The PDK used here is IHP SG13G2 with a modified .lib file: the timing, capacitance and power values were changed, while the .lef, .gds and wire RC files are unchanged. All results below are for the modified .lib, and differ from what the original PDK gives.

## src/rtl/fft_frame_dma.sv

```systemverilog
// Frame mover between AXI-Stream and the FFT's dual-sample BRAM.
// LOAD writes one frame (optionally bit-reversed); UNLOAD streams it back out with backpressure.
module fft_frame_dma #(
    parameter int DATA_W    = 8,
    parameter int LOG2_N    = 10,
    parameter int ADDR_W    = 14,
    parameter int BASE_ADDR = 0,
    parameter int BIT_REV   = 1,
    parameter int RD_LAT    = 2
) (
    input  logic                clk,
    input  logic                rst,
    input  logic                start,
    input  logic                mode,
    output logic                busy,
    output logic                done,
    output logic                err_tlast,
    input  logic [4*DATA_W-1:0] s_axis_tdata,
    input  logic                s_axis_tvalid,
    output logic                s_axis_tready,
    input  logic                s_axis_tlast,
    output logic [4*DATA_W-1:0] m_axis_tdata,
    output logic                m_axis_tvalid,
    input  logic                m_axis_tready,
    output logic                m_axis_tlast,
    output logic                bram_we,
    output logic [ADDR_W-1:0]   bram_addr,
    output logic [4*DATA_W-1:0] bram_din,
    input  logic [4*DATA_W-1:0] bram_dout,
    output logic [1:0]          dbg_state_o
);
    localparam int WD    = 4 * DATA_W;
    localparam int KW    = LOG2_N - 1;
    localparam int CW    = LOG2_N;
    localparam int DEPTH = RD_LAT + 1;
    localparam int PW    = $clog2(DEPTH);
    localparam int OW    = $clog2(DEPTH + 1);
    localparam logic [CW-1:0]     WORDS  = CW'(1 << KW);
    localparam logic [CW-1:0]     LAST_K = CW'((1 << KW) - 1);
    localparam logic [ADDR_W-1:0] BASE   = ADDR_W'(BASE_ADDR);

    typedef enum logic [1:0] {S_IDLE, S_LOAD, S_UNLOAD, S_DONE} state_t;

    state_t            state_q, state_d;
    logic              err_q, err_d;
    logic              start_acc;
    logic [CW-1:0]     k_q, rd_q, out_q;
    logic              we_q;
    logic [ADDR_W-1:0] waddr_q;
    logic [WD-1:0]     wdin_q;
    logic [RD_LAT-1:0] pipe_q;
    logic [WD-1:0]     fifo_q [DEPTH];
    logic [PW-1:0]     wp_q, rp_q;
    logic [OW-1:0]     occ_q, inflight, slots_used;
    logic              s_beat, pop, push, rd_issue;

    function automatic logic [KW-1:0] bitrev(input logic [KW-1:0] k);
        logic [KW-1:0] r;
        for (int i = 0; i < KW; i++) r[i] = k[KW-1-i];
        return r;
    endfunction

    function automatic logic [ADDR_W-1:0] load_addr(input logic [KW-1:0] k);
        logic [KW-1:0] idx;
        idx = (BIT_REV != 0) ? bitrev(k) : k;
        return BASE + ADDR_W'(idx);
    endfunction

    function automatic logic [PW-1:0] ptr_next(input logic [PW-1:0] p);
        return (p == PW'(DEPTH - 1)) ? '0 : p + 1'b1;
    endfunction

    // valid/ready: a beat moves on any cycle where both are high; the sender
    // holds tdata/tlast unchanged while valid is high and ready is low.
    assign s_axis_tready = (state_q == S_LOAD);
    assign s_beat        = s_axis_tready && s_axis_tvalid;
    assign m_axis_tvalid = (occ_q != '0);
    assign m_axis_tdata  = m_axis_tvalid ? fifo_q[rp_q] : '0;
    assign m_axis_tlast  = m_axis_tvalid && (out_q == LAST_K);
    assign pop           = m_axis_tvalid && m_axis_tready;
    assign push          = pipe_q[RD_LAT-1];

    always_comb begin
        inflight = '0;
        for (int i = 0; i < RD_LAT; i++) inflight = inflight + OW'(pipe_q[i]);
    end

    // A slot freed by this cycle's pop is reusable, which keeps full rate at depth RD_LAT+1.
    assign slots_used = occ_q - OW'(pop) + inflight;
    assign rd_issue   = (state_q == S_UNLOAD) && (rd_q != WORDS) && (slots_used < OW'(DEPTH));

    assign bram_we     = we_q;
    assign bram_addr   = (state_q == S_UNLOAD) ? BASE + ADDR_W'(rd_q) : waddr_q;
    assign bram_din    = wdin_q;
    assign busy        = (state_q != S_IDLE);
    assign done        = (state_q == S_DONE);
    assign err_tlast   = err_q;
    assign dbg_state_o = state_q;

    always_comb begin
        state_d   = state_q;
        err_d     = err_q;
        start_acc = 1'b0;
        case (state_q)
            S_IDLE: begin
                if (start) begin
                    start_acc = 1'b1;
                    err_d     = 1'b0;
                    state_d   = mode ? S_UNLOAD : S_LOAD;
                end
            end
            S_LOAD: begin
                if (s_beat) begin
                    if (k_q == LAST_K) begin
                        state_d = S_DONE;
                        if (!s_axis_tlast) err_d = 1'b1;
                    end else if (s_axis_tlast) begin
                        state_d = S_DONE;
                        err_d   = 1'b1;
                    end
                end
            end
            S_UNLOAD: begin
                if (pop && m_axis_tlast) state_d = S_DONE;
            end
            default: state_d = S_IDLE;
        endcase
    end

    always_ff @(posedge clk) begin
        if (rst) begin
            state_q <= S_IDLE;
            err_q   <= 1'b0;
        end else begin
            state_q <= state_d;
            err_q   <= err_d;
        end
    end

    always_ff @(posedge clk) begin
        if (rst) begin
            k_q     <= '0;
            rd_q    <= '0;
            out_q   <= '0;
            we_q    <= 1'b0;
            waddr_q <= '0;
            wdin_q  <= '0;
            pipe_q  <= '0;
            wp_q    <= '0;
            rp_q    <= '0;
            occ_q   <= '0;
        end else begin
            we_q <= s_beat;
            if (s_beat) begin
                waddr_q <= load_addr(k_q[KW-1:0]);
                wdin_q  <= s_axis_tdata;
                k_q     <= k_q + 1'b1;
            end
            if (start_acc) begin
                k_q    <= '0;
                rd_q   <= '0;
                out_q  <= '0;
                pipe_q <= '0;
                wp_q   <= '0;
                rp_q   <= '0;
                occ_q  <= '0;
            end else begin
                if (rd_issue) rd_q <= rd_q + 1'b1;
                pipe_q <= RD_LAT'({pipe_q, rd_issue});
                if (push) wp_q <= ptr_next(wp_q);
                if (pop) begin
                    rp_q  <= ptr_next(rp_q);
                    out_q <= out_q + 1'b1;
                end
                occ_q <= occ_q + OW'(push) - OW'(pop);
            end
        end
    end

    always_ff @(posedge clk) begin
        if (push) fifo_q[wp_q] <= bram_dout;
    end
endmodule
```

## config.mk

```make
export PLATFORM = ihp-sg13g2
export DESIGN_NAME = fft_frame_dma
export DESIGN_NICKNAME = d
export VERILOG_FILES = /design/src/rtl/fft_frame_dma.sv
export SDC_FILE = /design/constraint.sdc
export NUM_CORES = 1
export LEC_CHECK = 0
export ABC_AREA = 0
export BUFFER_PORTS_ARGS = -buffer_cell sg13g2_buf_2
export CELL_PAD_IN_SITES_DETAIL_PLACEMENT = 0
export CELL_PAD_IN_SITES_GLOBAL_PLACEMENT = 1
export CORE_MARGIN = 30
export CORE_UTILIZATION = 47
export CTS_BUF_LIST = sg13g2_buf_2
export CTS_CLUSTER_SIZE = 4
export DETAILED_ROUTE_END_ITERATION = 8
export GPL_ROUTABILITY_DRIVEN = 0
export GPL_TIMING_DRIVEN = 0
export HOLD_SLACK_MARGIN = 0.1
export LIB_FILES = /design/modified/sg13g2_stdcell_typ_1p20V_25C.lib
export PLACE_DENSITY = 0.95
export RECOVER_POWER = 25
export SETUP_SLACK_MARGIN = 0.2
export SLEW_MARGIN = 10
export SYNTH_ARGS = -nofsm -noshare
export SYNTH_HDL_FRONTEND = slang
export SYNTH_SLANG_ARGS = --single-unit
```

## constraint.sdc

```tcl
create_clock -name clk -period 1.05 [get_ports clk]
set_input_delay 0.21 -clock clk [delete_from_list [all_inputs] [get_ports clk]]
set_output_delay 0.21 -clock clk [all_outputs]
set_load 0.02 [all_outputs]
```

## ihp-sg13g2_excerpts/config.mk

```make
# Excerpt of ihp-sg13g2/config.mk
# The design's config.mk overrides what is set with ?=.
export DONT_USE_CELLS += \
sg13g2_lgcp_1 \
sg13g2_sighold \
sg13g2_slgcp_1 \
sg13g2_dfrbp_2
export CORE_MARGIN ?= 17.5
export PLACE_DENSITY ?= 0.65
export MIN_ROUTING_LAYER    ?= Metal2
export MAX_ROUTING_LAYER    ?= Metal5
```

## ihp-sg13g2_excerpts/tech.lef

```lef
# Excerpt of ihp-sg13g2/lef/sg13g2_tech.lef
LAYER Metal1
  TYPE ROUTING ;
  DIRECTION HORIZONTAL ;
  PITCH 0.42 ;
  WIDTH 0.16 ;
END Metal1
LAYER Metal2
  TYPE ROUTING ;
  DIRECTION VERTICAL ;
  PITCH 0.48 ;
  WIDTH 0.20 ;
END Metal2
LAYER Metal3
  TYPE ROUTING ;
  DIRECTION HORIZONTAL ;
  PITCH 0.42 ;
  WIDTH 0.20 ;
END Metal3
LAYER Metal4
  TYPE ROUTING ;
  DIRECTION VERTICAL ;
  PITCH 0.48 ;
  WIDTH 0.20 ;
END Metal4
LAYER Metal5
  TYPE ROUTING ;
  DIRECTION HORIZONTAL ;
  PITCH 0.42 ;
  WIDTH 0.20 ;
END Metal5
# Excerpt of ihp-sg13g2/lef/sg13g2_stdcell.lef
SITE CoreSite
  CLASS CORE ;
  SIZE 0.48 BY 3.78 ;
END CoreSite
```

## ihp-sg13g2_excerpts/setRC.tcl

```tcl
# Excerpt of ihp-sg13g2/setRC.tcl
# Resistance in kohm and capacitance in pF, per um of wire. Final timing uses extracted values instead.
set_layer_rc -layer Metal2 -resistance 2.53519E-03 -capacitance 1.69121E-04
set_layer_rc -layer Metal3 -resistance 1.54329E-03 -capacitance 1.82832E-04
set_layer_rc -layer Metal4 -resistance 6.31424E-04 -capacitance 1.66454E-04
set_layer_rc -layer Metal5 -resistance 6.84051E-04 -capacitance 8.57431E-05
set_wire_rc -signal -resistance 2.07259E-03 -capacitance 1.73072E-04
set_wire_rc -clock -resistance 2.48603E-03 -capacitance 1.44812E-04
```

## ihp-sg13g2_excerpts/modified/cells.lib

```liberty
/* Modified .lib (not the original IHP SG13G2 values) */
/* Excerpt of the modified library that the flow read. It holds, for a selection of cell families,
   the type with the most total area after synthesis of the first run. It also covers part of the
   worst setup path after layout of the first run. Some of that path's arcs have their delay table,
   with only the index points near the path's slews and loads. Of an arc's conditions, only those
   that set its delay on the path are kept. The other tables are samples, cut to their first index
   points. Other cells, attributes and tables are omitted. */
/* /design/modified/sg13g2_stdcell_typ_1p20V_25C.lib (modified) */
library (sg13g2_stdcell_typ_1p20V_25C) {
  delay_model : table_lookup;
  capacitive_load_unit (1,pf);
  leakage_power_unit : "1pW";
  time_unit : "1ns";
  voltage_unit : "1V";
  nom_voltage : 1.2;
  power_lut_template (POWER_7x7ds1) {
    variable_1 : input_transition_time;
    variable_2 : total_output_net_capacitance;
  }
  lu_table_template (TIMING_DELAY_7x7ds1) {
    variable_1 : input_net_transition;
    variable_2 : total_output_net_capacitance;
  }
  power_lut_template (passive_POWER_7x1ds1) {
    variable_1 : input_transition_time;
  }
  cell (sg13g2_a21oi_1) {
    area : 9.072;
    cell_leakage_power : 109.898;
    pin (Y) {
      direction : "output";
      function : "!((A1*A2)+B1)";
      internal_power () {
        related_pin : "B1";
        rise_power (POWER_7x7ds1) {
          index_1 ("0.0186, 0.0966");
          index_2 ("0.001, 0.0234, 0.039");
          values ( \
            "0.00238116, 0.00285625, 0.00281243", \
            "0.00231805, 0.00259201, 0.00264301" \
          );
        }
      }
    }
    pin (A1) {
      direction : "input";
      capacitance : 0.00213988;
    }
    pin (A2) {
      direction : "input";
      capacitance : 0.00216514;
    }
    pin (B1) {
      direction : "input";
      capacitance : 0.00204359;
    }
  }
  cell (sg13g2_a21oi_2) {
    area : 14.5152;
    pin (Y) {
      direction : "output";
      function : "!((A1*A2)+B1)";
      timing () {
        related_pin : "B1";
        timing_sense : negative_unate;
        timing_type : combinational;
        when : "(A1 * !A2)";
        cell_fall (TIMING_DELAY_7x7ds1) {
          index_1 ("0.0186, 0.0966");
          index_2 ("0.001, 0.0468");
          values ( \
            "0.0198402, 0.0731707", \
            "0.0390678, 0.118788" \
          );
        }
      }
    }
    pin (A1) {
      direction : "input";
      capacitance : 0.00412726;
    }
    pin (A2) {
      direction : "input";
      capacitance : 0.004317;
    }
    pin (B1) {
      direction : "input";
      capacitance : 0.00400448;
    }
  }
  cell (sg13g2_and2_1) {
    area : 9.072;
    cell_leakage_power : 173.389;
    pin (X) {
      direction : "output";
      function : "(A*B)";
      timing () {
        related_pin : "A";
        timing_sense : positive_unate;
        timing_type : combinational;
        cell_rise (TIMING_DELAY_7x7ds1) {
          index_1 ("0.0186, 0.0966, 0.174");
          index_2 ("0.001, 0.0234");
          values ( \
            "0.0483972, 0.0986099", \
            "0.0718957, 0.122819", \
            "0.087316, 0.138842" \
          );
        }
      }
    }
    pin (A) {
      direction : "input";
      capacitance : 0.00205947;
    }
    pin (B) {
      direction : "input";
      capacitance : 0.00205426;
    }
  }
  cell (sg13g2_buf_1) {
    area : 7.2576;
    cell_leakage_power : 188.642;
    pin (X) {
      direction : "output";
      function : "A";
    }
    pin (A) {
      direction : "input";
      capacitance : 0.00194652;
    }
  }
  cell (sg13g2_buf_8) {
    area : 23.5872;
    pin (X) {
      direction : "output";
      function : "A";
      timing () {
        related_pin : "A";
        timing_sense : positive_unate;
        timing_type : combinational;
        cell_rise (TIMING_DELAY_7x7ds1) {
          index_1 ("0.0186, 0.0966");
          index_2 ("0.001, 0.1872");
          values ( \
            "0.0508421, 0.117127", \
            "0.0852474, 0.152602" \
          );
        }
      }
    }
    pin (A) {
      direction : "input";
      capacitance : 0.00736657;
    }
  }
  cell (sg13g2_dfrbpq_1) {
    area : 48.9888;
    cell_leakage_power : 862.772;
    pin (Q) {
      direction : "output";
      function : "IQ";
      timing () {
        related_pin : "CLK";
        timing_sense : non_unate;
        timing_type : rising_edge;
        cell_fall (TIMING_DELAY_7x7ds1) {
          index_1 ("0.0186, 0.0966");
          index_2 ("0.001, 0.0234, 0.039");
          values ( \
            "0.0941138, 0.127562, 0.148676", \
            "0.117055, 0.15058, 0.171778" \
          );
        }
      }
    }
    pin (CLK) {
      direction : "input";
      capacitance : 0.00276968;
      internal_power () {
        rise_power (passive_POWER_7x1ds1) {
          index_1 ("0.0186, 0.0966");
          values ( \
            "0.00806416, 0.00778216" \
          );
        }
      }
    }
    pin (D) {
      direction : "input";
      capacitance : 0.00141962;
    }
    pin (RESET_B) {
      direction : "input";
      capacitance : 0.00508666;
    }
    ff (IQ,IQN) {
      clear : "RESET_B'";
      clocked_on : "CLK";
      next_state : "D";
    }
  }
  cell (sg13g2_inv_1) {
    area : 5.4432;
    cell_leakage_power : 105.215;
    pin (Y) {
      direction : "output";
      function : "!(A)";
      timing () {
        related_pin : "A";
        timing_sense : negative_unate;
        timing_type : combinational;
        cell_rise (TIMING_DELAY_7x7ds1) {
          index_1 ("0.0186, 0.0966");
          index_2 ("0.001, 0.0234, 0.039");
          values ( \
            "0.0242663, 0.100178, 0.151202", \
            "0.0470034, 0.150307, 0.203364" \
          );
        }
      }
    }
    pin (A) {
      direction : "input";
      capacitance : 0.00237998;
    }
  }
  cell (sg13g2_mux2_1) {
    area : 18.144;
    cell_leakage_power : 236.485;
    pin (X) {
      direction : "output";
      function : "(!S*A0)+(S*A1)";
      timing () {
        related_pin : "A0";
        timing_sense : positive_unate;
        timing_type : combinational;
        cell_rise (TIMING_DELAY_7x7ds1) {
          index_1 ("0.0186, 0.0966, 0.174");
          index_2 ("0.001, 0.0234, 0.039");
          values ( \
            "0.0777625, 0.147273, 0.190965", \
            "0.112718, 0.182556, 0.226343", \
            "0.136505, 0.207222, 0.25115" \
          );
        }
      }
      internal_power () {
        related_pin : "S";
        rise_power (POWER_7x7ds1) {
          index_1 ("0.0186, 0.0966, 0.174");
          index_2 ("0.001, 0.0234, 0.039");
          values ( \
            "0.00671681, 0.00699845, 0.0070188", \
            "0.00664922, 0.00691658, 0.0069598", \
            "0.00662613, 0.0068411, 0.00688668" \
          );
        }
      }
    }
    pin (A0) {
      direction : "input";
      capacitance : 0.00225225;
    }
    pin (A1) {
      direction : "input";
      capacitance : 0.00233653;
    }
    pin (S) {
      direction : "input";
      capacitance : 0.00409075;
    }
  }
  cell (sg13g2_nand2_1) {
    area : 7.2576;
    cell_leakage_power : 147.867;
    pin (Y) {
      direction : "output";
      function : "!(A*B)";
    }
    pin (A) {
      direction : "input";
      capacitance : 0.00305909;
    }
    pin (B) {
      direction : "input";
      capacitance : 0.00315681;
    }
  }
  cell (sg13g2_nand2b_1) {
    area : 9.072;
    pin (Y) {
      direction : "output";
      function : "!(!A_N*B)";
      timing () {
        related_pin : "A_N";
        timing_sense : positive_unate;
        timing_type : combinational;
        cell_fall (TIMING_DELAY_7x7ds1) {
          index_1 ("0.0186, 0.0966");
          index_2 ("0.001, 0.0234");
          values ( \
            "0.0707948, 0.179315", \
            "0.10719, 0.21638" \
          );
        }
      }
    }
    pin (A_N) {
      direction : "input";
      capacitance : 0.00237671;
    }
    pin (B) {
      direction : "input";
      capacitance : 0.00320689;
    }
  }
  cell (sg13g2_nor2_1) {
    area : 7.2576;
    cell_leakage_power : 118.581;
    pin (Y) {
      direction : "output";
      function : "!(A+B)";
    }
    pin (A) {
      direction : "input";
      capacitance : 0.00307109;
    }
    pin (B) {
      direction : "input";
      capacitance : 0.00294825;
    }
  }
  cell (sg13g2_nor2_2) {
    area : 10.8864;
    pin (Y) {
      direction : "output";
      function : "!(A+B)";
      timing () {
        related_pin : "A";
        timing_sense : negative_unate;
        timing_type : combinational;
        cell_rise (TIMING_DELAY_7x7ds1) {
          index_1 ("0.0186, 0.0966");
          index_2 ("0.001, 0.0234, 0.039");
          values ( \
            "0.0240307, 0.0647838, 0.0924516", \
            "0.0382641, 0.0835078, 0.111661" \
          );
        }
      }
    }
    pin (A) {
      direction : "input";
      capacitance : 0.00586135;
    }
    pin (B) {
      direction : "input";
      capacitance : 0.00566036;
    }
  }
  cell (sg13g2_o21ai_1) {
    area : 9.072;
    cell_leakage_power : 167.165;
    pin (Y) {
      direction : "output";
      function : "!((A1+A2)*B1)";
      timing () {
        related_pin : "A1";
        timing_sense : negative_unate;
        timing_type : combinational;
        cell_rise (TIMING_DELAY_7x7ds1) {
          index_1 ("0.0186, 0.0966");
          index_2 ("0.001, 0.0234");
          values ( \
            "0.051468, 0.172193", \
            "0.0734182, 0.197145" \
          );
        }
      }
    }
    pin (A1) {
      direction : "input";
      capacitance : 0.00323669;
    }
    pin (A2) {
      direction : "input";
      capacitance : 0.00320698;
    }
    pin (B1) {
      direction : "input";
      capacitance : 0.00308124;
    }
  }
  cell (sg13g2_or3_1) {
    area : 12.7008;
    cell_leakage_power : 146.308;
    pin (X) {
      direction : "output";
      function : "(A+B+C)";
      timing () {
        related_pin : "A";
        timing_sense : positive_unate;
        timing_type : combinational;
        cell_rise (TIMING_DELAY_7x7ds1) {
          index_1 ("0.0186, 0.0966");
          index_2 ("0.001, 0.0234");
          values ( \
            "0.0438984, 0.089894", \
            "0.0717006, 0.117964" \
          );
        }
      }
    }
    pin (A) {
      direction : "input";
      capacitance : 0.00181596;
    }
    pin (B) {
      direction : "input";
      capacitance : 0.00176934;
    }
    pin (C) {
      direction : "input";
      capacitance : 0.00168216;
    }
  }
  cell (sg13g2_tiehi) {
    area : 7.2576;
    cell_leakage_power : 102.196;
    pin (L_HI) {
      direction : "output";
      function : "1";
    }
  }
  cell (sg13g2_xor2_1) {
    area : 14.5152;
    cell_leakage_power : 243.958;
    pin (X) {
      direction : "output";
      function : "(A^B)";
      timing () {
        related_pin : "A";
        timing_sense : non_unate;
        timing_type : combinational;
        cell_rise (TIMING_DELAY_7x7ds1) {
          index_1 ("0.0186, 0.0966");
          index_2 ("0.001, 0.0234, 0.039");
          values ( \
            "0.0405211, 0.13156, 0.193913", \
            "0.0602643, 0.154399, 0.216955" \
          );
        }
      }
    }
    pin (A) {
      direction : "input";
      capacitance : 0.00413659;
    }
    pin (B) {
      direction : "input";
      capacitance : 0.00369764;
    }
  }
}
```

(results with the modified .lib)
### After elaboration in Yosys (flattened, before gate mapping)

Memory sizes are Yosys's and may differ from the RTL's. A register that Yosys moved wholly into a read port is not among the register bits.
Index checks and enable logic that the tools add are counted.

* flip-flop bits (word level): 83
* bits in latches: 0
* ROM bits: 0
* memories: 1
* memory bits (writable): 96
* output and inout bits: 87
* logic and storage cells: 73

* eq/ne operators: 13
* order comparisons: 1
* shifts and indexed selects: 0
* reduce and logical (&&, ||, !) cells: 13
* muxes and demuxes: 23
* multipliers: 0
* divide/modulo/power cells: 0
* $add $sub $neg: 10
* bitwise operators: 0

Memories
* fifo_q: depth 3, bits a word 32, rd ports 1, clocked after memory_dff 1, write ports 1, line 52 `logic [WD-1:0] fifo_q [DEPTH];`

Operators with widths (number)
* $mux 32: 1
* $add 10x1->10 const B: 3
* $eq 10x9->1 const B: 2
* $mux 2: 10
* $mux 10: 1
* $ne 10x10->1 const B: 1
* $mux 1: 9
* $eq 2x2->1 const B: 4
* $logic_and 1x1->1: 6
* $pmux 2 s3: 1
* $reduce_bool 2->1: 3
* $reduce_and 5->1: 1
* $add 2x1->2 const B: 2
* $ne 2x1->1 const B: 2
* $reduce_and 4->1: 1
* $sub 2x1->2: 2
* $ne 3x1->1 const B: 1
* $ne 3x3->1 const B: 1
* $add 1x1->2: 1
* $add 2x1->2: 1
* $add 2x2->2: 1
* $eq 2x1->1 const B: 1
* $logic_not 2->1: 1
* $lt 2x2->1 const B: 1
* other kinds (3): 3

### Logic depth before layout (Yosys ltp)

Gate-level depths: netlist of the first run.

* depth in word-level cells: 6
* depth in mapped cells: 7

### Least setup slack after synthesis of the first run

Ideal clock, no wire load.

* path type: register to register
* start point: register state_q[1], in the netlist dbg_state_o[1]
* end point: register rd_q[5]
* period minus slack after synthesis: 0.858 ns
* stages on the path, launching flop included: 8
* setup time: 0.072 ns
* data arrival time: 0.786 ns
* path slack: 0.192 ns
* path buffers: 2
* cells stage by stage: dfrbpq_1 buf_8 nor2b_1 buf_8 o21ai_1 nor2_1 nand4_1 mux2_1

* longest elaborated chain between the ends: 3
* elaborated cells between the ends (all ways): 6
* those cells by class: eq/ne (1); mux (1); reduce/logical (4)

RTL lines
* from (decl): line 44 `state_t state_q, state_d;`
* from (signal assigned): line 135 `state_q <= state_d;`
* $logic_not 2->1 / $eq 2x2->1 (equally long branches): line 104, 90
* $mux 1 / $logic_and 1x1->1 (equally long branches): line 104, 90
* $reduce_or 2->1 (no line) / $logic_and 1x1->1 (equally long branches)
* to (signal assigned): line 168 `if (rd_issue) rd_q <= rd_q + 1'b1;`
* to (decl): line 47 `logic [CW-1:0] k_q, rd_q, out_q;`

Several ways; a longest one is shown, not always the timed one.
A chain may end at the register's enable or synchronous reset.

### Cells and area after synthesis of the first run, for the excerpt's cell types

Instances and area
* dfrbpq_1: number 181, area 8867.0 µm²
* mux2_1: number 108, area 1959.6 µm²
* a21oi_1: number 116, area 1052.4 µm²
* nand2_1: number 130, area 943.5 µm²
* nor2_1: number 81, area 587.9 µm²
* nand2b_1: number 33, area 299.4 µm²
* buf_1: number 35, area 254.0 µm²
* xor2_1: number 12, area 174.2 µm²
* buf_8: number 6, area 141.5 µm²
* o21ai_1: number 15, area 136.1 µm²
* and2_1: number 11, area 99.8 µm²
* inv_1: number 13, area 70.8 µm²
* or3_1: number 2, area 25.4 µm²
* tiehi: number 1, area 7.3 µm²
* types not in the excerpt (20): number 90, area 972.5 µm²
* all cells: number 834, area 15591.1 µm²

### Slew, load and delay along the final worst setup path of the first run

Loads are pin plus wire capacitance. Wire resistance can move a delay away from a plain table lookup.

* path type: register to output
* clock arrival at the launching flip-flop: 0.3957 ns

Arc by arc
* dfrbpq_1: timing arc CLK to Q, edge in and out rise to fall, wire delay to the input 0.0000 ns, input slew 0.0665 ns, fanout 1, load capacitance 0.0123 pF, cell delay 0.1250 ns, arrival at the output 0.5206 ns
* buf_8: timing arc A to X, edge in and out fall to fall, wire delay to the input 0.0002 ns, input slew 0.0281 ns, fanout 2, load capacitance 0.0221 pF, cell delay 0.0682 ns, arrival at the output 0.5890 ns
* buf_16: timing arc A to X, edge in and out fall to fall, wire delay to the input 0.0004 ns, input slew 0.0216 ns, fanout 8, load capacitance 0.0772 pF, cell delay 0.0708 ns, arrival at the output 0.6602 ns
* buf_16: timing arc A to X, edge in and out fall to fall, wire delay to the input 0.0006 ns, input slew 0.0267 ns, fanout 2, load capacitance 0.0324 pF, cell delay 0.0659 ns, arrival at the output 0.7267 ns
* buf_16: timing arc A to X, edge in and out fall to fall, wire delay to the input 0.0008 ns, input slew 0.0201 ns, fanout 7, load capacitance 0.0480 pF, cell delay 0.0653 ns, arrival at the output 0.7928 ns
* buf_1: timing arc A to X, edge in and out fall to fall, wire delay to the input 0.0018 ns, input slew 0.0224 ns, fanout 2, load capacitance 0.0084 pF, cell delay 0.0660 ns, arrival at the output 0.8605 ns
* nand2b_1: timing arc A_N to Y, edge in and out fall to fall, wire delay to the input 0.0001 ns, input slew 0.0318 ns, fanout 1, load capacitance 0.0069 pF, cell delay 0.1053 ns, arrival at the output 0.9659 ns
* a21oi_2: timing arc A1 to Y, edge in and out fall to rise, wire delay to the input 0.0001 ns, input slew 0.0595 ns, fanout 1, load capacitance 0.0068 pF, cell delay 0.0725 ns, arrival at the output 1.0385 ns
* a21oi_2: timing arc B1 to Y, edge in and out rise to fall, wire delay to the input 0.0001 ns, input slew 0.0566 ns, fanout 1, load capacitance 0.0067 pF, cell delay 0.0374 ns, arrival at the output 1.0760 ns
* nor2_2: timing arc A to Y, edge in and out fall to rise, wire delay to the input 0.0000 ns, input slew 0.0447 ns, fanout 1, load capacitance 0.0107 pF, cell delay 0.0471 ns, arrival at the output 1.1231 ns
* buf_8: timing arc A to X, edge in and out rise to rise, wire delay to the input 0.0002 ns, input slew 0.0376 ns, fanout 1, load capacitance 0.0288 pF, cell delay 0.0689 ns, arrival at the output 1.1922 ns

* data arrival time: 1.1930 ns
* required time: 0.8400 ns
* path slack: -0.3530 ns

(results with the modified .lib)
==> metrics.yaml, run 1 <==
outcome: "complete, but fails checks"
failed_checks: "max-fanout violations, negative setup slack"
crit_chain: "buf_8 -> buf_16 -> buf_16 -> buf_16 -> buf_1 -> nand2b_1 -> a21oi_2 -> a21oi_2 -> nor2_2 -> buf_8"
start_util_pct: 47.36
ys_seq_elements: 181
syn_area_um2: 15590
antenna_left: 0
utilization_pct: 78.92
peakVddDrop_mv: 9.939
slew_headroom_pct: 85.54
rows: 48
layout-drive-gt1-share_pct: 39.41
grt_pass1_vias: 8013
wirelength_metal2_um: 27780
drt_pass1_iterations: 5
synth_cells: 834
power_density_nw_per_um2: 478.8
fin_crit_ns: 1.403
startpoint_type: "register"
grt_antenna_before_repair: 0
crit_slowest_cell: "dfrbpq_1"
layout.cells.non_filler: 1487
insertion_delay_ns: 0.42
leakage_uw: 1.264
mostFrequentLayoutCells: "181 x tiehi, 156 x buf_2, 146 x dfrbpq_1"
clk_pin_slew_ns: 0.07
tns_ns: -14.83
io_pins: 158
drv_fanout: 1
dr.first_iter.drc_count: 763
cp_top_family: "buffers and inverters"
top_layer_used: "Metal5"
dp_hpwl_um: 25750
taps: 0
wl_per_cell_um: 34.06
hold_viol_final: 0
cp.required_ns: 0.84
die_x_um: 242.1
fin_nets: 1549
end_kind: "primary output"
core-area_um2: 32920
period_share_pct: 133.6
synth_cell_types: 34
p_total_uw: 12440
arrival_ns: 1.19
clock_skew_ns: 0.02523
routed_wirelength_um: 50650
avgSynthCellArea_um2: 18.69
place.port_buffers: 152
rsz0062_at_grt: "true"
root_buffer: "buf_2"
fmax_ghz: 0.7128
cts_tree: "built"
fillers: 1046
min_path_type: "register to register"
worst_path_most_repeated_cell: "buf_16"
htree_num_levels: 5
synth_warnings: 1
slowest_delay_ns: 0.12
vias: 8761
drc: 0
num_antenna_cells: 0
layout-area-overhead-vs-synth_pct: 66.65
die_area_um2: 58630
grt-ovfl-total: 0
tightest_slew_ns: 0.3626
routed_via_density: 5.892
dp_cells: 1216
die_y_um: 242.1
grt.total_usage_pct: 8.995
cts_max_path_buffers: 3
wl_metal3_um: 18800
grt_max_degree: 17
numCtsBuffers: 49
numClockSinks: 181
maxCapViolations: 0
slew_violations: 0
setup_viol: 108
synth.yosys.seq_area_share_pct: 56.87
final_common_cell: "tiehi"
crit_fanout: 8
metal4WireLength_um: 4052
path_class: "register to primary output"
grt_pass1_wl_um: 60080
finalHoldWorstSlack_ns: 0.1972
path_buf_inv: 6
layout_setup_ws_ns: -0.3529
==> state kept, by name, indices dropped and copies added, names as in the netlist, named ones only <==
register / cells
fifo_q: 96
rp_q: 2
wp_q: 2
occ_q: 2
pipe_q: 2
k_q: 10
waddr_q: 9
dbg_state_o: 2
bram_we: 1
bram_din: 32
err_tlast: 1
out_q: 10
rd_q: 10
==> power breakdown <==
group / internal (uW) / switching (uW)
clock network: 1020 / 1810
registers: 7210 / 220
logic: 1270 / 916
total: 9500 / 2940
==> synth_stat cells, drive strengths merged <==
cell type / n / area (um^2)
o21ai: 15 / 136.1
inv: 14 / 78.02
tielo: 1 / 7.258
and2: 11 / 99.79
nand4: 9 / 97.98
xor2: 12 / 174.2
xnor2: 11 / 159.7
mux2: 108 / 1960
nand2b: 33 / 299.4
nand2: 131 / 954.4
tiehi: 1 / 7.258
nand3: 11 / 99.79
or3: 2 / 25.40
a22oi: 1 / 10.85
nor2b: 8 / 72.58
and3: 1 / 12.70
nor3: 9 / 103.4
a221oi: 1 / 14.52
nand3b: 3 / 38.10
nor4: 5 / 54.43
nor2: 81 / 587.9
and4: 1 / 14.52
or2: 1 / 9.072
a21oi: 116 / 1052
dfrbpq: 181 / 8867
a21o: 3 / 39.92
buf: 64 / 615.1
==> final cells by class <==
| type | instances | area, um^2 | area share [%] |
|---|---|---|---|
| timing repair buffer | 410 | 6858 | 26.40 |
| inverter | 14 | 108.9 | 0.4190 |
| sequential | 181 | 8930 | 34.37 |
| multi-input combinational | 573 | 6947 | 26.74 |
| tie | 185 | 1343 | 5.168 |
| clock buffer | 49 | 444.5 | 1.711 |
| buffer | 64 | 1290 | 4.965 |
| clock inverter | 11 | 59.88 | 0.2304 |
==> logic make-up (layout without fill, tap and decap cells) <==
| logic type | count (synthesis) | count (layout) | share of synthesized area (%) |
|---|---|---|---|
| mux | 108 | 108 | 12.57 |
| compound gates | 136 | 136 | 8.041 |
| buf+inv | 78 | 548 | 4.445 |
| simple gates | 306 | 306 | 15.84 |
| other cells | 2 | 185 | 0.09310 |
| xor+xnor | 23 | 23 | 2.141 |
| flops | 181 | 181 | 56.87 |
==> worst reg2reg max path, stage by stage, from the launching register on <==
cell      delay, ns
dfrbpq_2       0.13
buf_8          0.07
buf_8          0.06
buf_16         0.06
buf_16         0.06
nand3b_1       0.12
buf_2          0.11
buf_8          0.07
buf_8          0.06
nor3_2         0.07
nand3_1        0.15
xor2_1         0.10
nor2_1         0.05
==> what timing repair did <==
| item | CTS | global route |
|---|---|---|
| setup buffers | 49 | 89 |
| pin swaps | 89 | 112 |
| setup endpoints to repair | 204 | 230 |
| resized for setup | 365 | 303 |
| endpoints found under the hold margin | 134 | 0 |
| hold buffers | 73 | 0 |
==> through the flow <==
step | cell area (um^2) | setup WS, ns
after floorplan | 16920 | 0.2024
after global placement | 18300 | -0.02416
after detailed placement | 18640 | -0.3094
after CTS | 23300 | -0.2992
after global routing | 25980 | -0.4767
final | 25980 | -0.3529
==> worst paths after layout <==
kind                  start  depth (start not counted)  slack [ns]          endpoint
max                register                         10       -0.35  m_axis_tdata[18]
min               pipe_q[0]                          1        0.20         pipe_q[1]
max reg2reg  dbg_state_o[0]                         12       -0.12            k_q[8]
min reg2reg       pipe_q[0]                          1        0.20         pipe_q[1]
==> metal layers <==
layer | vias to the layer above | global-route usage [%]
Metal5 | - | 0
Metal2 | 4217 | 23.48
Metal3 | 493 | 13.14
Metal1 | 4044 | -
Metal4 | 7 | 0.5346
(Power assumes the default switching activity.)
==> run 2, diff against run 1 <==
--- a/config.mk
+++ b/config.mk
@@ -16,7 +16,7 @@
 export DETAILED_ROUTE_END_ITERATION = 8
 export GPL_ROUTABILITY_DRIVEN = 0
 export GPL_TIMING_DRIVEN = 0
-export HOLD_SLACK_MARGIN = 0.1
+export HOLD_SLACK_MARGIN = 0.03
 export LIB_FILES = /design/modified/sg13g2_stdcell_typ_1p20V_25C.lib
 export PLACE_DENSITY = 0.95
 export RECOVER_POWER = 25
==> constraint.sdc (replaced) <==
create_clock -name clk -period 1.05 [get_ports clk]
set_input_delay 0.105 -clock clk [delete_from_list [all_inputs] [get_ports clk]]
set_output_delay 0.105 -clock clk [all_outputs]
set_load 0.02 [all_outputs]
(results with the modified .lib)
==> run 2 against run 1 <==
Against the previous run: the flow still finishes with violations (max-fanout violations, negative setup slack); first-iteration DRC count decreased by 16%; utilization fell by 1.8 points; final area fell by 2.3%; sequential power is essentially flat; count of clock-buffer cells in the layout is the same; critical path depth is the same; hold slack worse by 0.0073 ns; sequential share of layout area grew 0.59 points; power fell by 0.62%; register-to-register slack lost 0.04 ns; non-clock buffer count is 38 lower; via count down 2.7%; critical endpoint is now m_axis_tdata[17]; largest power group unchanged; highest routed layer is now Metal4.
==> metrics.yaml, run 2 (same netlist as run 1, synthesis figures left out) <==
outcome: "complete, but fails checks"
failed_checks: "max-fanout violations, negative setup slack"
slew_violations: 0  # unchanged
power_density_nw_per_um2: 487.1  # +1.7%
largest_reg_flops: 96  # unchanged
numCtsBuffers: 49  # unchanged
num_antenna_cells: 0  # unchanged
core-area_um2: 32920  # unchanged
grt_pass1_wl_um: 59930  # -0.25%
rows: 48  # unchanged
leakage_uw: 1.307  # +3.4%
tightest_slew_ns: 0.2131  # -0.1496 ns
path_class: "register to primary output"
seq_area_um2: 8872  # -0.65%
layout_setup_ws_ns: -0.2547  # +0.09822 ns
cts_max_path_buffers: 3  # unchanged
die_area_um2: 58630  # unchanged
grt_max_degree: 17  # unchanged
vias: 8526  # -2.7%
numClockSinks: 181  # unchanged
maxCapViolations: 0  # unchanged
fmax_ghz: 0.7664  # +7.5%
place.port_buffers: 152  # unchanged
drt_pass1_iterations: 4  # -1
htree_num_levels: 5  # unchanged
metal4WireLength_um: 3019  # -25%
ff2ff_path_depth: 13  # +1
wl_metal3_um: 18160  # -3.4%
layout-drive-gt1-share_pct: 38.72  # -0.69 points
end_kind: "primary output"
clock_skew_ns: 0.02797  # +0.002738 ns
wirelength_metal2_um: 26900  # -3.2%
period_share_pct: 124.3  # -9.4 points
layout-area-overhead-vs-synth_pct: 62.77
peakVddDrop_mv: 9.044  # -9.0%
dr.first_iter.drc_count: 642  # -16%
root_buffer: "buf_2"
hold_depth: 4  # +3
grt-ovfl-total: 0  # unchanged
die_y_um: 242.1  # unchanged
start_util_pct: 47.36  # unchanged
min_path_type: "input pin to register"
clk_pin_slew_ns: 0.07  # about the same
drv_fanout: 1  # unchanged
setup_viol: 150  # +39%
rsz0062_at_grt: "true"
antenna_left: 0  # unchanged
mostFrequentLayoutCells: "181 x tiehi, 178 x dfrbpq_1, 174 x buf_2"
arrival_ns: 1.20  # about the same
dp_hpwl_um: 25750  # unchanged
p_total_uw: 12360  # -0.62%
fillers: 1081  # +3.3%
design_area_um2: 25380  # -2.3%
postPlaceCellArea_um2: 18640  # unchanged
insertion_delay_ns: 0.41  # about the same
crit_fanout: 8  # unchanged
taps: 0  # unchanged
grt_antenna_before_repair: 0  # unchanged
finalHoldWorstSlack_ns: 0.1899  # -0.007299 ns
io_pins: 158  # unchanged
grt.total_usage_pct: 8.931  # -0.064 points
top_layer_used: "Metal4"
multiInputGateArea_um2: 6996  # +0.71%
slew_headroom_pct: 91.50  # +6.0 points
startpoint_type: "register"
hold_viol_final: 0  # unchanged
fin_nets: 1511  # -2.5%
final_common_cell: "tiehi"
drc: 0  # unchanged
grt_pass1_vias: 8056  # +0.54%
regMostFlops: "fifo_q"
fin_crit_ns: 1.305  # -0.09822 ns
wl_per_cell_um: 33.18  # -2.6%
dpl_worst_slack_ns: -0.2044  # +0.1050 ns
cts_tree: "built"
routed_via_density: 5.884  # -0.13%
cp.required_ns: 0.94  # +0.10 ns
die_x_um: 242.1  # unchanged
routed_wirelength_um: 48080  # -5.1%
-- run 2: area by class of cell --
cell class / instances / area share, %
plain buffers: 64 / 5.527
repair buffers: 372 / 24.22
clock buffers: 49 / 1.752
tie cells: 185 / 5.291
inverters: 14 / 0.4504
multi-input cells: 573 / 27.57
clock inverters: 11 / 0.2359
flip-flops and latches: 181 / 34.96
-- run 2: per-layer routing --
metal	vias to the layer above	GRT usage (%)
Metal1	3978	-
Metal5	-	0.05326
Metal4	0	0.3564
Metal2	4171	23.34
Metal3	377	13.11
-- run 2: report_power, final --
group	switching, uW	internal [uW]
registers	213	7200
clock network	1770	1010
logic	927	1240
total	2910	9460
-- run 2: final timing paths --
path                        start                to  slack [ns]
hold / removal    s_axis_tdata[5]       bram_din[5]        0.19
setup / recovery         register  m_axis_tdata[17]       -0.25
hold reg to reg         pipe_q[0]         pipe_q[1]        0.19
setup reg to reg   dbg_state_o[0]            k_q[8]       -0.16
-- run 2: critical path, cell delays in order (launching register included) --
cell and delay, ns:
dfrbpq_1 0.12, buf_8 0.06, buf_16 0.07, buf_16 0.07, buf_16 0.06, buf_1 0.07
nand2b_1 0.12, a21oi_2 0.08, a21oi_2 0.04, nor2_2 0.04, buf_8 0.06
-- run 2: through the flow --
stage / instances / utilization, % / setup TNS, ns
global route: 1449 / 77.09 / -25.37
finish: 1449 / 77.09 / -13.16
CTS: 1400 / 70.76 / -5.913
floorplan: 1017 / - / 0
global placement: 1169 / 55.58 / 0
detailed placement: 1216 / 56.62 / -5.305
-- run 2: repair_timing --
action | CTS | global route
setup endpoints to repair | 201 | 190
endpoints found under the hold margin | 135 | 0
pin swaps | 93 | 123
gates cloned | 0 | 0
hold buffers | 71 | 0
gates resized for setup | 364 | 236
setup buffers | 53 | 49
==> run 3, diff against run 2 <==
--- a/config.mk
+++ b/config.mk
@@ -18,7 +18,7 @@
 export GPL_TIMING_DRIVEN = 0
 export HOLD_SLACK_MARGIN = 0.03
 export LIB_FILES = /design/modified/sg13g2_stdcell_typ_1p20V_25C.lib
-export PLACE_DENSITY = 0.95
+export PLACE_DENSITY = 0.88
 export RECOVER_POWER = 25
 export SETUP_SLACK_MARGIN = 0.2
 export SLEW_MARGIN = 10
(results with the modified .lib)
==> run 3 against run 2 <==
Against the previous run: utilization is 1.2 points lower; sequential power is essentially flat; the run still ends with max-fanout violations, negative setup slack unresolved; hold slack got worse by 0.11 ns; die area unchanged; fmax is 4.1% higher; final area down 1.6%; power decreased by 2.1%; highest routed layer is now Metal5.
==> metrics.yaml, run 3 (same netlist as run 1, synthesis figures left out) <==
start_util_pct: 47.36  # unchanged
taps: 0  # unchanged
ff2ff_path_depth: 9  # -4
grt_pass1_wl_um: 54760  # -8.6%
maxCapViolations: 0  # unchanged
fillers: 1205  # +11%
insertion_delay_ns: 0.40  # about the same
fmax_ghz: 0.7975  # +4.1%
cp-endpoint: "m_axis_tdata[2]"
cts_tree: "built"
hold_viol_final: 0  # unchanged
seqPwrFrac_pct: 61.1  # +1.1 points
rows: 48  # unchanged
mostFrequentLayoutCells: "181 x tiehi, 178 x dfrbpq_1, 169 x buf_2"
die_x_um: 242.1  # unchanged
wl_metal3_um: 16580  # -8.7%
crit_fanout: 8  # unchanged
end_kind: "primary output"
die_y_um: 242.1  # unchanged
htree_num_levels: 5  # unchanged
setup_viol: 67  # -55%
io_pins: 158  # unchanged
r2r_start: "pipe_q[1]"
dr.first_iter.drc_count: 414  # -36%
routed_via_density: 5.397  # -8.3%
drc: 0  # unchanged
startpoint_type: "register"
routed_wirelength_um: 40390  # -16%
combPwrFrac_pct: 16.6  # -0.9 points
root_buffer: "buf_2"
r2r-end: "fifo_q[0][0]"
worst_path_most_repeated_cell: "buf_8"
crit_chain: "buf_8 -> buf_16 -> buf_1 -> buf_8 -> buf_16 -> nand2_2 -> a21oi_2 -> a21oi_2 -> nor2_2 -> buf_8"
power_density_nw_per_um2: 484.4  # -0.56%
largest_reg_flops: 96  # unchanged
crit_slowest_cell: "dfrbpq_1"
grt_max_degree: 17  # unchanged
numCtsBuffers: 49  # unchanged
leakage_uw: 1.296  # -0.82%
r2r_slack_ns: -0.09  # +0.07 ns
power_frac_clock_pct: 22.3  # -0.2 points
path_buf_inv: 6  # unchanged
regMostFlops: "fifo_q"
path_class: "register to primary output"
slew_headroom_pct: 85.97  # -5.5 points
multiInputGateArea_um2: 7053  # +0.80%
fin_nets: 1498  # -0.86%
rsz0062_at_grt: "true"
tightest_slew_ns: 0.3517  # +0.1387 ns
clock_skew_ns: 0.01795  # -0.01002 ns
layout-area-overhead-vs-synth_pct: 60.24
drt_pass1_iterations: 6  # +2
cp_top_family: "buffers and inverters"
slowest_delay_ns: 0.13  # about the same
peakVddDrop_mv: 7.156  # -21%
min_path_type: "input pin to register"
numClockSinks: 181  # unchanged
grt_pass1_vias: 7846  # -2.6%
core-area_um2: 32920  # unchanged
wl_per_cell_um: 28.12  # -15%
period_share_pct: 119.4  # -4.8 points
p_total_uw: 12100  # -2.1%
metal4WireLength_um: 1426  # -53%
swShare_pct: 22.36  # -1.1 points
final_common_cell: "tiehi"
grt.total_usage_pct: 8.101  # -0.83 points
grt_antenna_before_repair: 0  # unchanged
fin_crit_ns: 1.254  # -0.05084 ns
cts_max_path_buffers: 3  # unchanged
dp_hpwl_um: 25140  # -2.4%
grt-ovfl-total: 0  # unchanged
slew_violations: 0  # unchanged
vias: 7750  # -9.1%
layout-drive-gt1-share_pct: 38.37  # -0.35 points
num_antenna_cells: 0  # unchanged
internal_power_uw: 9393  # -0.66%
seq_area_um2: 8872  # unchanged
power_switching_uw: 2706  # -6.9%
arrival_ns: 1.15  # -0.05 ns
layout_setup_ws_ns: -0.2039  # +0.05084 ns
dpl_worst_slack_ns: -0.2201  # -0.01576 ns
drv_fanout: 1  # unchanged
outcome: "complete, but fails checks"
die_area_um2: 58630  # unchanged
wirelength_metal2_um: 22370  # -17%
antenna_left: 0  # unchanged
failed_checks: "max-fanout violations, negative setup slack"
clk_pin_slew_ns: 0.07  # about the same
place.port_buffers: 152  # unchanged
cp.required_ns: 0.94  # about the same
cp.depth: 10  # unchanged
[run 3: worst min path at each step]
| stage | from | end | slack (ns) | cells after the start |
|---|---|---|---|---|
| 6_report | rst | bram_din[5] | 0.08 | 4 |
| 5_1_grt | rst | bram_din[5] | 0.06 | 4 |
| 4_1_cts | rst | bram_din[5] | 0.07 | 4 |
| 3_5_place_dp | pipe_q[0] | pipe_q[1] | 0.18 | 1 |
| 3_3_place_gp | pipe_q[0] | pipe_q[1] | 0.18 | 1 |
| 2_1_floorplan | pipe_q[0] | pipe_q[1] | 0.17 | 1 |
[run 3: worst reg2reg max path: stages, from the launching register on]
cell and delay [ns]:
dfrbpq_1 0.11, buf_1 0.13, inv_1 0.14, nor3_1 0.15, buf_1 0.09, buf_1 0.07
buf_1 0.09, buf_1 0.07, buf_2 0.07, mux2_1 0.15
[run 3: cell type report]
class	count	area share [%]
Tie cell	185	5.374
Sequential cell	181	35.51
Clock buffer	49	1.779
Buffer	64	5.200
Multi-Input combinational cell	573	28.23
Inverter	14	0.4575
Timing Repair Buffer	359	23.20
Clock inverter	11	0.2397
[run 3: power by group through the flow]
stage | Combinational (uW) | Clock, uW | Sequential (uW)
2_1_floorplan | 772 | 0 | 7460
3_3_place_gp | 1090 | 0 | 7470
3_5_place_dp | 1140 | 0 | 7490
4_1_cts | 1630 | 2650 | 7380
5_1_grt | 2150 | 3010 | 7410
6_report | 2010 | 2700 | 7390
[run 3: timing repair]
action	4_1_cts	5_1_grt
pin swaps	81	137
hold endpoints to repair	135	0
gates resized for setup	323	261
setup buffers	55	34
setup endpoints to repair	201	181
hold buffers	71	0
[run 3: per-stage QoR]
step	utilization [%]	cell area, um^2	std cells	TNS (ns)	hold WS (ns)
floorplan	-	16920	1017	0	0.1684
global placement	55.58	18300	1169	0	0.1809
detailed placement	56.60	18630	1215	-6.115	0.1836
CTS	69.81	22980	1401	-6.128	0.06813
global route	75.89	24980	1436	-15.14	0.06156
finish	75.89	24980	1436	-6.664	0.08181
[run 3: routing by layer]
metal	track usage, %	part of all wire [%]	vias up
Metal2	19.91	55	3588
Metal4	0.1114	3.5	2
Metal1	-	-	3951
Metal3	13.09	41	209
Metal5	0	0.020	-
